[src/rtl/rgb_pkg.sv]
// Shared definitions for the RGB breathing sequencer: phase encoding and colour mask table.
package rgb_pkg;

    typedef enum logic [1:0] {
        PH_IDLE = 2'd0,
        PH_RISE = 2'd1,
        PH_HOLD = 2'd2,
        PH_FALL = 2'd3
    } phase_e;

    localparam int NUM_COLORS = 7;

    // Each entry is {b,g,r}: R, G, B, R+G, G+B, R+B, R+G+B
    localparam logic [2:0] COLOR_MASK [NUM_COLORS] = '{
        3'b001, 3'b010, 3'b100, 3'b011, 3'b110, 3'b101, 3'b111
    };

    function automatic logic [2:0] color_mask(input logic [2:0] idx);
        return (idx < 3'(NUM_COLORS)) ? COLOR_MASK[idx] : 3'b000;
    endfunction

endpackage

[src/rtl/rgb_breathe_seq_if.sv]
// Control and PWM output bundle between the tick source, the sequencer and the LED driver.
interface rgb_breathe_seq_if;
    logic       en;
    logic       tick;
    logic       pwm_r;
    logic       pwm_g;
    logic       pwm_b;
    logic [2:0] color_idx;
    logic [1:0] phase;
    logic       cycle_done;

    modport master (
        output en, tick,
        input  pwm_r, pwm_g, pwm_b, color_idx, phase, cycle_done
    );

    modport slave (
        input  en, tick,
        output pwm_r, pwm_g, pwm_b, color_idx, phase, cycle_done
    );
endinterface

[src/rtl/rgb_breathe_seq_pwm_chan.sv]
// One PWM channel: shadow duty register loaded at period end, compare, registered output.
module pwm_chan #(
    parameter int PWM_W = 8
) (
    input  logic             clk,
    input  logic             rst_n,
    input  logic [PWM_W-1:0] pwm_cnt,
    input  logic             load,
    input  logic [PWM_W-1:0] duty,
    input  logic             mask_en,
    output logic             pwm
);

    logic [PWM_W-1:0] shadow_q, shadow_d;
    logic             pwm_q, pwm_d;

    always_comb begin
        shadow_d = load ? duty : shadow_q;
        pwm_d    = mask_en && (pwm_cnt < shadow_q);
    end

    always_ff @(posedge clk or negedge rst_n) begin
        if (!rst_n) begin
            shadow_q <= '0;
            pwm_q    <= 1'b0;
        end else begin
            shadow_q <= shadow_d;
            pwm_q    <= pwm_d;
        end
    end

    assign pwm = pwm_q;

endmodule

[src/rtl/rgb_breathe_seq.sv]
// RGB breathing sequencer: ramp/hold/ramp duty per tick, stepping through 7 colour combinations.
// Optional square-law gamma on the compared duty when RGB_BREATHE_GAMMA_EN is defined.
module rgb_breathe_seq
    import rgb_pkg::*;
#(
    parameter int PWM_W      = 8,
    parameter int STEP       = 16,
    parameter int HOLD_TICKS = 32
) (
    input  logic              clk,
    input  logic              rst_n,
    rgb_breathe_seq_if.slave  bus
);

    localparam logic [PWM_W-1:0] DUTY_MAX = '1;
    localparam int               HW       = $clog2(HOLD_TICKS + 1);

    phase_e           state_q, state_d;
    logic [PWM_W-1:0] duty_q, duty_d;
    logic [HW-1:0]    hold_cnt_q, hold_cnt_d;
    logic [2:0]       color_idx_q, color_idx_d;
    logic             cycle_done_q, cycle_done_d;
    logic [PWM_W-1:0] pwm_cnt_q, pwm_cnt_d;
    logic [PWM_W:0]   rise_sum;
    logic [PWM_W-1:0] cmp_duty;
    logic [2:0]       mask;
    logic             period_end;

    assign rise_sum = {1'b0, duty_q} + (PWM_W+1)'(STEP);

    always_comb begin
        state_d      = state_q;
        duty_d       = duty_q;
        hold_cnt_d   = hold_cnt_q;
        color_idx_d  = color_idx_q;
        cycle_done_d = 1'b0;
        pwm_cnt_d    = pwm_cnt_q + 1'b1;

        // Dropping enable overrides any tick in the same cycle
        if (!bus.en) begin
            state_d     = PH_IDLE;
            duty_d      = '0;
            hold_cnt_d  = '0;
            color_idx_d = '0;
        end else begin
            case (state_q)
                PH_IDLE: begin
                    state_d = PH_RISE;
                    duty_d  = '0;
                end
                PH_RISE: if (bus.tick) begin
                    if (rise_sum >= {1'b0, DUTY_MAX}) begin
                        duty_d     = DUTY_MAX;
                        hold_cnt_d = '0;
                        state_d    = PH_HOLD;
                    end else begin
                        duty_d = rise_sum[PWM_W-1:0];
                    end
                end
                PH_HOLD: if (bus.tick) begin
                    if (hold_cnt_q == HW'(HOLD_TICKS - 1)) begin
                        state_d = PH_FALL;
                    end else begin
                        hold_cnt_d = hold_cnt_q + 1'b1;
                    end
                end
                PH_FALL: if (bus.tick) begin
                    if ({1'b0, duty_q} <= (PWM_W+1)'(STEP)) begin
                        duty_d  = '0;
                        state_d = PH_RISE;
                        if (color_idx_q == 3'(NUM_COLORS - 1)) begin
                            color_idx_d  = '0;
                            cycle_done_d = 1'b1;
                        end else begin
                            color_idx_d = color_idx_q + 1'b1;
                        end
                    end else begin
                        duty_d = duty_q - PWM_W'(STEP);
                    end
                end
                default: state_d = PH_IDLE;
            endcase
        end
    end

    always_ff @(posedge clk or negedge rst_n) begin
        if (!rst_n) begin
            state_q      <= PH_IDLE;
            duty_q       <= '0;
            hold_cnt_q   <= '0;
            color_idx_q  <= '0;
            cycle_done_q <= 1'b0;
            pwm_cnt_q    <= '0;
        end else begin
            state_q      <= state_d;
            duty_q       <= duty_d;
            hold_cnt_q   <= hold_cnt_d;
            color_idx_q  <= color_idx_d;
            cycle_done_q <= cycle_done_d;
            pwm_cnt_q    <= pwm_cnt_d;
        end
    end

`ifdef RGB_BREATHE_GAMMA_EN
    localparam int DW = 2 * PWM_W;
    assign cmp_duty = PWM_W'((DW'(duty_q) * DW'(duty_q)) >> PWM_W);
`else
    assign cmp_duty = duty_q;
`endif

    assign period_end = (pwm_cnt_q == DUTY_MAX);
    assign mask       = color_mask(color_idx_q);

    pwm_chan #(.PWM_W(PWM_W)) u_chan_r (
        .clk(clk), .rst_n(rst_n), .pwm_cnt(pwm_cnt_q), .load(period_end),
        .duty(cmp_duty), .mask_en(mask[0]), .pwm(bus.pwm_r)
    );

    pwm_chan #(.PWM_W(PWM_W)) u_chan_g (
        .clk(clk), .rst_n(rst_n), .pwm_cnt(pwm_cnt_q), .load(period_end),
        .duty(cmp_duty), .mask_en(mask[1]), .pwm(bus.pwm_g)
    );

    pwm_chan #(.PWM_W(PWM_W)) u_chan_b (
        .clk(clk), .rst_n(rst_n), .pwm_cnt(pwm_cnt_q), .load(period_end),
        .duty(cmp_duty), .mask_en(mask[2]), .pwm(bus.pwm_b)
    );

    assign bus.color_idx  = color_idx_q;
    assign bus.phase      = state_q;
    assign bus.cycle_done = cycle_done_q;

endmodule

[src/flat_wrapper.sv]
// flat-port wrapper written by rule: the top's interface ports become plain ports
module rgb_breathe_seq_flat import rgb_pkg::*;
#(
    parameter int PWM_W      = 8,
    parameter int STEP       = 16,
    parameter int HOLD_TICKS = 32
)
  (clk, rst_n, bus_en, bus_tick, bus_pwm_r, bus_pwm_g, bus_pwm_b, bus_color_idx, bus_phase, bus_cycle_done);
  rgb_breathe_seq_if bus_i ();
  input  logic clk;
  input  logic rst_n;
  input wire logic [$bits(bus_i.en)-1:0] bus_en;
  input wire logic [$bits(bus_i.tick)-1:0] bus_tick;
  output wire logic [$bits(bus_i.pwm_r)-1:0] bus_pwm_r;
  output wire logic [$bits(bus_i.pwm_g)-1:0] bus_pwm_g;
  output wire logic [$bits(bus_i.pwm_b)-1:0] bus_pwm_b;
  output wire logic [$bits(bus_i.color_idx)-1:0] bus_color_idx;
  output wire logic [$bits(bus_i.phase)-1:0] bus_phase;
  output wire logic [$bits(bus_i.cycle_done)-1:0] bus_cycle_done;
  assign bus_i.en = bus_en;
  assign bus_i.tick = bus_tick;
  assign bus_pwm_r = bus_i.pwm_r;
  assign bus_pwm_g = bus_i.pwm_g;
  assign bus_pwm_b = bus_i.pwm_b;
  assign bus_color_idx = bus_i.color_idx;
  assign bus_phase = bus_i.phase;
  assign bus_cycle_done = bus_i.cycle_done;
  rgb_breathe_seq #(.PWM_W(PWM_W), .STEP(STEP), .HOLD_TICKS(HOLD_TICKS)) u_core (.clk(clk), .rst_n(rst_n), .bus(bus_i));
endmodule
[config.mk]
export PLATFORM = asap7
export DESIGN_NAME = rgb_breathe_seq_flat
export DESIGN_NICKNAME = d
export VERILOG_FILES = /design/src/rtl/rgb_pkg.sv /design/src/rtl/rgb_breathe_seq_if.sv /design/src/rtl/rgb_breathe_seq_pwm_chan.sv /design/src/rtl/rgb_breathe_seq.sv /design/src/flat_wrapper.sv
export SDC_FILE = /design/constraint.sdc
export NUM_CORES = 1
export LEC_CHECK = 0
export ABC_AREA = 1
export BUFFER_PORTS_ARGS = -buffer_cell BUFx2_ASAP7_75t_R
export CAP_MARGIN = 30
export CORE_MARGIN = 1
export CORE_UTILIZATION = 35
export CORNER = TC
export CTS_CLUSTER_SIZE = 25
export DETAILED_ROUTE_END_ITERATION = 7
export SLEW_MARGIN = 15
export SYNTH_ARGS = -nofsm -noshare
export SYNTH_HDL_FRONTEND = slang
export SYNTH_SLANG_ARGS = --single-unit
[constraint.sdc]
# times in ps, capacitances in fF
create_clock -name clk -period 270 [get_ports clk]
set_clock_uncertainty 15 [all_clocks]
set_input_delay 40.5 -clock clk [delete_from_list [all_inputs] [get_ports clk]]
set_output_delay 40.5 -clock clk [all_outputs]
set_load 2 [all_outputs]
==> results.md, run 1 <==
- The cell count after synthesis is 233.
- The total standard cell area after synthesis is 33.02 um^2.
- The first-pass GRT wire length is 877 um.
- The multi-input combinational cells in the finished layout cover a total of 17.55 um^2.
- The maximum clock frequency is 3840 MHz.
- The first detailed-routing pass took 2 iterations.
- The standard-cell row count is 35.
- For this run, the post-layout net count is 300.
- The post-route worst hold slack is 4.207 ps.
- The count of vias placed by the detailed router is 2017.
- In the routed design, unresolved DRC markers number 0.
- The final-report setup violation count is 0.
- In this run the critical register-to-register path is captured at u_core.hold_cnt_q[5].
- The worst hold-check path type is in -> reg.
- The relative slew slack is 0.5287.
- The insertion delay of the later-clocked pin in the worst-skew pair is 52 ps.
- The worst hold path passes through 2 cells.
- In this run the deepest clock path goes through 2 buffers.
- The layout has 497 filler cells.
- The post-layout instance count excluding filler cells is 367.
- The delay of the slowest cell on the worst path is 89 ps.
- The register bit count reported by yosys is 33.
- After detailed routing, the total wire length is 520 um.
- In this run, placement finished with an instance count of 356.
- The maximum fanout encountered on the critical timing path is 6.
- The via count normalized by instance count is 5.496.
- The global-route total usage across every layer is 0.04980.
- The signal on the critical path passes through NOR3x2 -> NAND2x2 -> INVx2 -> OAI21x1 -> BUFx3 -> AO21x1 -> AND2x2.
- The required time at the worst-slack endpoint is 291 ps.
- The startpoint of the lowest-slack register-to-register path is u_core.cmp_duty[7].
- The hold path endpoint is u_core.bus.cycle_done.
- The shortest clock period the worst path allows after layout is 260.4 ps.
- The flow ran to the end, and the final reports show no timing, DRC or antenna violations.
- The prevailing post-synth register cell is DFFASRHQNx1_ASAP7_75t_R.
- For the pin with the worst max-slew slack, the measured transition is 150.8 ps.
- For this configuration, the core starts out at a cell density of 0.3615.
- The sequential cells in the finished layout cover a total of 12.51 um^2.
- The max-slew violation total from the final report is 0.
- In this run the power density over the cells is 12040 nW/um^2.
- The CTS sink count is 33.
- The number of global-route vias before repair is 1911.
- Measured in cells, the most critical reg-to-reg path has a length of 7.
- The leading area contributor after synthesis is DFFASRHQNx1_ASAP7_75t_R.
- For this block, the initial DRC count from the detailed router was 28.
- The static leakage is 29.16 nW.
- The number of different library cells used by synthesis comes to 32.
- The post-detailed-placement half-perimeter wirelength is 397.1 um.
- The final count of hold timing violations came to 0.
- The clock-pin slew of the registers on the worst-case setup and hold paths is 35 ps.
- For this run, the number of Yosys warnings is 1.
- The cell with the biggest individual delay on the critical path is DFFASRHQNx1_ASAP7_75t_R.
- 13 I/O pins were placed.
- Of the synthesized area, sequential elements account for 0.3788.
- Port buffering added 12 buffers.
- TritonCTS created 5 clock buffers.
- Clock tree synthesis selected as its root buffer the cell BUFx2_ASAP7_75t_R.
- In the synthesized netlist the async set-or-reset flop fraction comes to 1.000.
- The H-tree was split into 2 levels.
- The arrival time at the worst endpoint is 282 ps.
- The die covers 137.2 um^2.
- The element type at the critical path end is a register.
- The leftover overflow at the end of global routing is 0.
- Of the post-synthesis cell area, the dominant cell type holds 0.3788.
- Entering global routing, the biggest net connects 34 pins.
- A synthesized cell averages 0.1417 um^2.
- The floorplan die height is 11.71 um.
- By area the synthesized netlist is led by DFFASRHQNx1_ASAP7_75t_R, XOR2x2_ASAP7_75t_R, NAND2x1_ASAP7_75t_R, OAI21x1_ASAP7_75t_R, NOR2x1_ASAP7_75t_R.
- Setup repair after global routing left no endpoint under its margin.
- The average wire per standard cell is 1.417 um.
- The critical path startpoint category is a register.
- The count of nets left with antenna violations once routing finished came out at 0.
- The horizontal extent of the die is 11.71 um.
- In the final layout, the share of cells above drive strength 1 is 0.2761.
- In this run the most critical hold path is launched from bus_en.
- The region available for standard cell placement spans 91.34 um^2.
- Relative to the synthesized area, the layout overhead comes to 17.66%.
- Routability-driven placement finished with a final weighted congestion of 0.5183.
- The number of antenna diodes in the final layout is 0.
- The worst-case vdd ir drop is 3.050 mV.
- Adding up every negative setup slack in the final design gives 0 ps.
- Of the available clock period, the critical path in the final layout requires 0.9646.
- The register-to-register setup slack is 10 ps.
- The tool flagged a number of max-cap violations equal to 0.
- The CTS tree is built.
- The critical path start-end classification is reg -> reg.
==> worst max-delay path by stage <==
stage | slack (ps) | from | end | cells after the start
after detailed placement | 6 | u_core.bus.phase[0] | u_core.cmp_duty[6] | 7
after global routing | 4 | u_core.bus.phase[1] | u_core.cmp_duty[6] | 9
final | 10 | u_core.cmp_duty[7] | u_core.hold_cnt_q[5] | 7
after global placement | 3 | u_core.bus.phase[0] | u_core.cmp_duty[6] | 7
after floorplan | 3 | u_core.cmp_duty[5] | u_core.hold_cnt_q[0] | 8
after CTS | 3 | u_core.bus.phase[0] | u_core.hold_cnt_q[1] | 6
==> area by class of cell <==
type / instances / area share
Multi-Input combinational cell: 152 / 0.4518
Sequential cell: 33 / 0.3220
Timing Repair Buffer: 33 / 0.07392
Tap cell: 70 / 0.05253
Inverter: 38 / 0.04503
Tie cell: 33 / 0.03715
Clock buffer: 7 / 0.01576
Clock inverter: 1 / 0.001876
==> report_power, final <==
part | switching [mW] | total [mW] | leakage [nW] | internal, mW
Clock | 0.0519 | 0.0883 | 0.725 | 0.0364
Sequential | 0.0187 | 0.131 | 4.95 | 0.112
Combinational | 0.140 | 0.249 | 23.5 | 0.108
==> cells by family (layout without fill, tap and decap cells) <==
group / after synthesis / in the layout / synth area share
AOI/OAI and AO/OA: 46 / 46 / 0.1558
xor gates and xnor gates: 19 / 19 / 0.09272
adders and majority gates: 2 / 2 / 0.007947
buffers and inverters: 47 / 79 / 0.08874
DFF: 33 / 33 / 0.3788
other: 1 / 33 / 0.001325
and+or+nand+nor: 85 / 85 / 0.2746
==> registers in the layout, summed over array words and instances, names as in the netlist <==
name / count
u_core.hold_cnt_q: 6
u_core.bus.color_idx: 3
u_core.u_chan_r.shadow_q: 5
u_core.bus.phase: 2
u_core.bus.cycle_done: 1
u_core.u_chan_r.pwm: 1
u_core.pwm_cnt_q: 8
u_core.u_chan_b.pwm: 1
u_core.u_chan_g.pwm: 1
u_core.cmp_duty: 5
==> through the flow <==
step | worst slack [ps] | power, mW | util | cell area [um^2]
global placement | 2.714 | 0.3727 | 0.4137 | 37.79
finish | 9.552 | 0.4679 | 0.4254 | 38.86
CTS | 2.658 | 0.4606 | 0.4220 | 38.55
global route | 3.700 | 0.4862 | 0.4254 | 38.86
floorplan | 3.365 | 0.3417 | - | 34.42
detailed placement | 5.942 | 0.3722 | 0.4137 | 37.79
==> placed cells by master (no fill, tap or decap), types with 7 or more instances in the layout <==
cell type and instances:
AND3x1_ASAP7_75t_R 8, DFFASRHQNx1_ASAP7_75t_R 33, NAND3x1_ASAP7_75t_R 7, TIEHIx1_ASAP7_75t_R 33
NOR2x1_ASAP7_75t_R 23, INVx1_ASAP7_75t_R 34, OAI21x1_ASAP7_75t_R 19, NOR3x1_ASAP7_75t_R 8
XOR2x2_ASAP7_75t_R 15, BUFx2_ASAP7_75t_R 19, AO21x1_ASAP7_75t_R 12, NAND2x1_ASAP7_75t_R 27
BUFx3_ASAP7_75t_R 17
==> layer usage <==
metal	routed length, um	GRT usage	vias to the layer above	share of wire
M2	220	0.1159	1124	0.42
M5	13	0.01735	0	0.025
M3	251	0.09516	65	0.48
M6	0	0	0	0
M4	34	0.01558	8	0.065
M1	-	-	820	-
M7	0	0	-	0
==> worst max-delay path, delay by kind of cell, from the launching register on <==
kind | cells | cell delay (ps)
AO/OA/AOI/OAI | 2 | 35
buffers and inverters | 2 | 39
flip-flops | 1 | 89
AND/OR/NAND/NOR | 3 | 66
==> Yosys cell counts, types with 2 or more instances <==
cell and count:
AND2x2_ASAP7_75t_R 6, AND3x1_ASAP7_75t_R 9, AO21x1_ASAP7_75t_R 12, NAND3x1_ASAP7_75t_R 7, NOR3x1_ASAP7_75t_R 8, BUFx6f_ASAP7_75t_R 4
OAI21x1_ASAP7_75t_R 19, INVx2_ASAP7_75t_R 2, NAND2x2_ASAP7_75t_R 2, OA21x2_ASAP7_75t_R 4, INVx3_ASAP7_75t_R 2, MAJx2_ASAP7_75t_R 2
XOR2x2_ASAP7_75t_R 15, INVx1_ASAP7_75t_R 34, XNOR2x2_ASAP7_75t_R 3, DFFASRHQNx1_ASAP7_75t_R 33, BUFx2_ASAP7_75t_R 3, NAND2x1_ASAP7_75t_R 27
NOR2x1_ASAP7_75t_R 23, AOI21x1_ASAP7_75t_R 6
==> repair_timing <==
action | CTS | global route
endpoints found under the setup margin | 0 | 9
setup buffers | 0 | 2
hold endpoints to repair | 33 | 0
hold buffers | 1 | 0
gates resized for setup | 0 | 1
No activity file was read; power rests on OpenSTA's default activity.
==> run 2: changes to the inputs <==
--- a/config.mk
+++ b/config.mk
@@ -8,9 +8,10 @@
 export ABC_AREA = 1
 export BUFFER_PORTS_ARGS = -buffer_cell BUFx2_ASAP7_75t_R
 export CAP_MARGIN = 30
-export CORE_MARGIN = 1
+export CORE_ASPECT_RATIO = 1.25
 export CORE_UTILIZATION = 35
 export CORNER = TC
+export CTS_BUF_LIST = BUFx4_ASAP7_75t_R
 export CTS_CLUSTER_SIZE = 25
 export DETAILED_ROUTE_END_ITERATION = 7
 export SLEW_MARGIN = 15
==> run 2 against run 1 <==
Clock power is 2.8% higher. Combinational power is 3% higher. Cell area is 1.7% higher. Sequential power hardly changed. Largest cell class unchanged.
==> results.md, run 2 (same netlist as run 1, synthesis figures left out) <==
- The total number of nets in the final design came to 304 (was 300).
- The number of primary I/O pins is 13 (unchanged).
- The post-route worst hold slack is 8.790 ps (was 4.207 ps).
- Largest registers: u_core.pwm_cnt_q x8, u_core.hold_cnt_q x6 (unchanged).
- The clock root buffer is BUFx4_ASAP7_75t_R (was BUFx2_ASAP7_75t_R).
- CP Cell Sequence: NOR3x2 -> NAND2x2 -> INVx2 -> OAI21x1 -> BUFx3 -> AO21x1 -> AND2x2 (unchanged).
- The shortest clock period the worst path allows after layout came to 255.2 ps (was 260.4 ps).
- The static leakage is 29.98 nW (was 29.16 nW).
- The power density normalized to cell area came to 12070 nW/um^2 (was 12040 nW/um^2).
- The initial detailed-routing violation count is 34 (was 28).
- The horizontal extent of the die is 10.69 um (was 11.71 um).
- The detailed-route wire length is 516 um (was 520 um).
- The synthesis-to-finish area growth is 19.65% (was 17.66%).
- The final design instance area without fill was 39.51 um^2 (was 38.86 um^2).
- The relative slew slack is 0.5422 (was 0.5287).
- The element type at the critical path end is a register (unchanged).
- The arrival time at the worst endpoint is 278 ps (was 282 ps).
- The last weighted congestion value of the routability-driven placer is 0.5345 (was 0.5183).
- The amount of wire on M4 after detailed routing is 25 um (was 34 um).
- The routed wire length on M3 was 290 um (was 251 um).
- The number of H-tree levels is 2 (unchanged).
- The most common library cell in the layout ignoring fill and taps is INVx1_ASAP7_75t_R (unchanged).
- The number of nets still failing antenna checks after routing is 0 (unchanged).
- The final cycle utilization of the critical path was 0.9451 (was 0.9646).
- The slew of the pin with the lowest slew margin is 146.5 ps (was 150.8 ps).
- The count of TritonRoute iterations in the first routing pass is 2 (unchanged).
- The number of maximum-capacitance violations is 0 (unchanged).
- The CTS tree is built (unchanged).
- The layout cell share with drive strength beyond 1 was 0.2824 (was 0.2761).
- The number of flip-flops under the largest register name is 8 (unchanged).
- The via count normalized by instance count is 5.338 (was 5.496).
- The clock-pin slew of the registers on the worst-case setup and hold paths is 22 ps (was 35 ps).
- The die footprint is 137.4 um^2 (was 137.2 um^2).
- The maximum clock frequency is 3919 MHz (was 3840 MHz).
- The maximum fanout encountered on the critical timing path is 6 (unchanged).
- The CTS sink count was 33 (unchanged).
- The total cell area at the placement stage is 38.20 um^2 (was 37.79 um^2).
- The pin count of the biggest net entering global routing is 34 (unchanged).
- The worst-case vdd ir drop is 2.552 mV (was 3.050 mV).
- Most frequent cells in the layout: INVx1_ASAP7_75t_R, DFFASRHQNx1_ASAP7_75t_R, TIEHIx1_ASAP7_75t_R (unchanged).
- The leftover overflow at the end of global routing is 0 (unchanged).
- The critical path start-end classification is reg -> reg (unchanged).
- The maximum clock insertion buffer count is 2 (unchanged).
- The post-detailed-placement half-perimeter wirelength is 413.1 um (was 397.1 um).
- Unrepaired setup endpoints after global routing: false (unchanged).
- The required time at the worst-slack endpoint is 293 ps (was 291 ps).
- The number of placed instances, taps included came to 366 (was 356).
- The average wire per standard cell came to 1.361 um (was 1.417 um).
- The total CTS buffers is 5 (unchanged).
- The number of antenna diodes came to 0 (unchanged).
- The floorplan die height was 12.86 um (was 11.71 um).
- The remaining design rule violation count is 0 (unchanged).
- The largest register by flop count was u_core.pwm_cnt_q (unchanged).
- The delay of the slowest cell on the worst path was 79 ps (was 89 ps).
- The count of vias placed by the detailed router is 2023 (was 2017).
- The first-pass GRT wire length is 862 um (was 877 um).
- The detailed-routing wirelength on M2 is 188 um (was 220 um).
- The placeable core area was 90.98 um^2 (was 91.34 um^2).
- The initial standard-cell utilization of the core is 0.3630 (was 0.3615).
- The worst hold-check path type is in -> async (was in -> reg).
- The post-layout instance count excluding filler cells came to 379 (was 367).
- The total negative setup slack is 0 ps (unchanged).
- The global-route total usage across every layer is 0.04925 (was 0.04980).
- The final-report setup violation count is 0 (unchanged).
- The standard-cell row count is 39 (was 35).
- Status: completed (unchanged).
- The number of global-route vias before repair is 1960 (was 1911).
- The final count of hold timing violations is 0 (unchanged).
- The count of buffers inserted at the top-level ports came to 12 (unchanged).
- The cell with the biggest individual delay on the critical path was DFFASRHQNx1_ASAP7_75t_R (unchanged).
- The number of fill cells in the layout was 492 (was 497).
- The max-slew violation total from the final report is 0 (unchanged).
- The critical path startpoint category is a register (unchanged).
- The insertion delay of the later-clocked pin in the worst-skew pair is 54 ps (was 52 ps).
[run 2: cell types whose count changed in the layout (fill, tap and decap cells not counted)]
| cell | previous run | this run |
|---|---|---|
| INVx2_ASAP7_75t_R | 2 | 4 |
| BUFx3_ASAP7_75t_R | 17 | 19 |
| BUFx6f_ASAP7_75t_R | 3 | 4 |
| AND3x1_ASAP7_75t_R | 8 | 9 |
| AND3x2_ASAP7_75t_R | 1 | 0 |
| BUFx2_ASAP7_75t_R | 19 | 14 |
| BUFx4_ASAP7_75t_R | 0 | 6 |
| BUFx8_ASAP7_75t_R | 1 | 0 |
| INVx3_ASAP7_75t_R | 3 | 2 |
[run 2: critical path: cells and delay by family (launching register included)]
kind,cells,cell delay (ps)
flops,1,79
simple gates,3,69
buf+inv,2,39
compound gates,2,35
[run 2: report_power, final]
group / internal [mW] / switching, mW
sequential: 0.113 / 0.0174
combinational: 0.113 / 0.142
clock: 0.0418 / 0.0489
total: 0.268 / 0.209
[run 2: worst paths after layout]
path                                             start                          end  slack [ps]  depth (start not counted)
hold reg to reg            u_core.u_chan_r.shadow_q[3]  u_core.u_chan_r.shadow_q[3]          41                          1
min in group clk                                bus_en        u_core.bus.cycle_done          18                          3
setup / recovery                    u_core.cmp_duty[5]         u_core.hold_cnt_q[5]          15                          7
setup reg to reg                    u_core.cmp_duty[5]         u_core.hold_cnt_q[5]          15                          7
hold / removal                                   rst_n          u_core.u_chan_b.pwm           9                          2
max in group asynchronous                        rst_n         u_core.hold_cnt_q[0]         199                          2
[run 2: per-layer routing]
layer,share of wire,GRT usage,up-vias
M1,-,-,828
M2,0.36,0.09560,1136
M3,0.56,0.1121,47
M4,0.048,0.01468,12
M5,0.023,0.01518,0
M6,0,0,0
M7,0,0,-
[run 2: repair_timing]
item,CTS,global route
endpoints found under the setup margin,0,10
setup buffers,0,3
endpoints found under the hold margin,34,0
hold buffers,2,0
gates resized for setup,0,0
[run 2: stage by stage]
step / power (mW) / setup WS (ps) / util
global route: 0.4971 / 7.070 / 0.4343
CTS: 0.4658 / 2.292 / 0.4295
floorplan: 0.3417 / 3.365 / -
finish: 0.4768 / 14.82 / 0.4343
global placement: 0.3727 / 4.224 / 0.4199
detailed placement: 0.3742 / 1.660 / 0.4199
[run 2: area by class of cell]
| type | count | area [um^2] | share of cell area |
|---|---|---|---|
| Clock buffer | 6 | 0.6124 | 0.01550 |
| Clock inverter | 2 | 0.1166 | 0.002952 |
| Multi-Input combinational cell | 152 | 17.54 | 0.4439 |
| Inverter | 38 | 1.750 | 0.04428 |
| Tap cell | 78 | 2.274 | 0.05756 |
| Timing Repair Buffer | 37 | 3.266 | 0.08266 |
| Tie cell | 33 | 1.443 | 0.03653 |
| Sequential cell | 33 | 12.51 | 0.3166 |
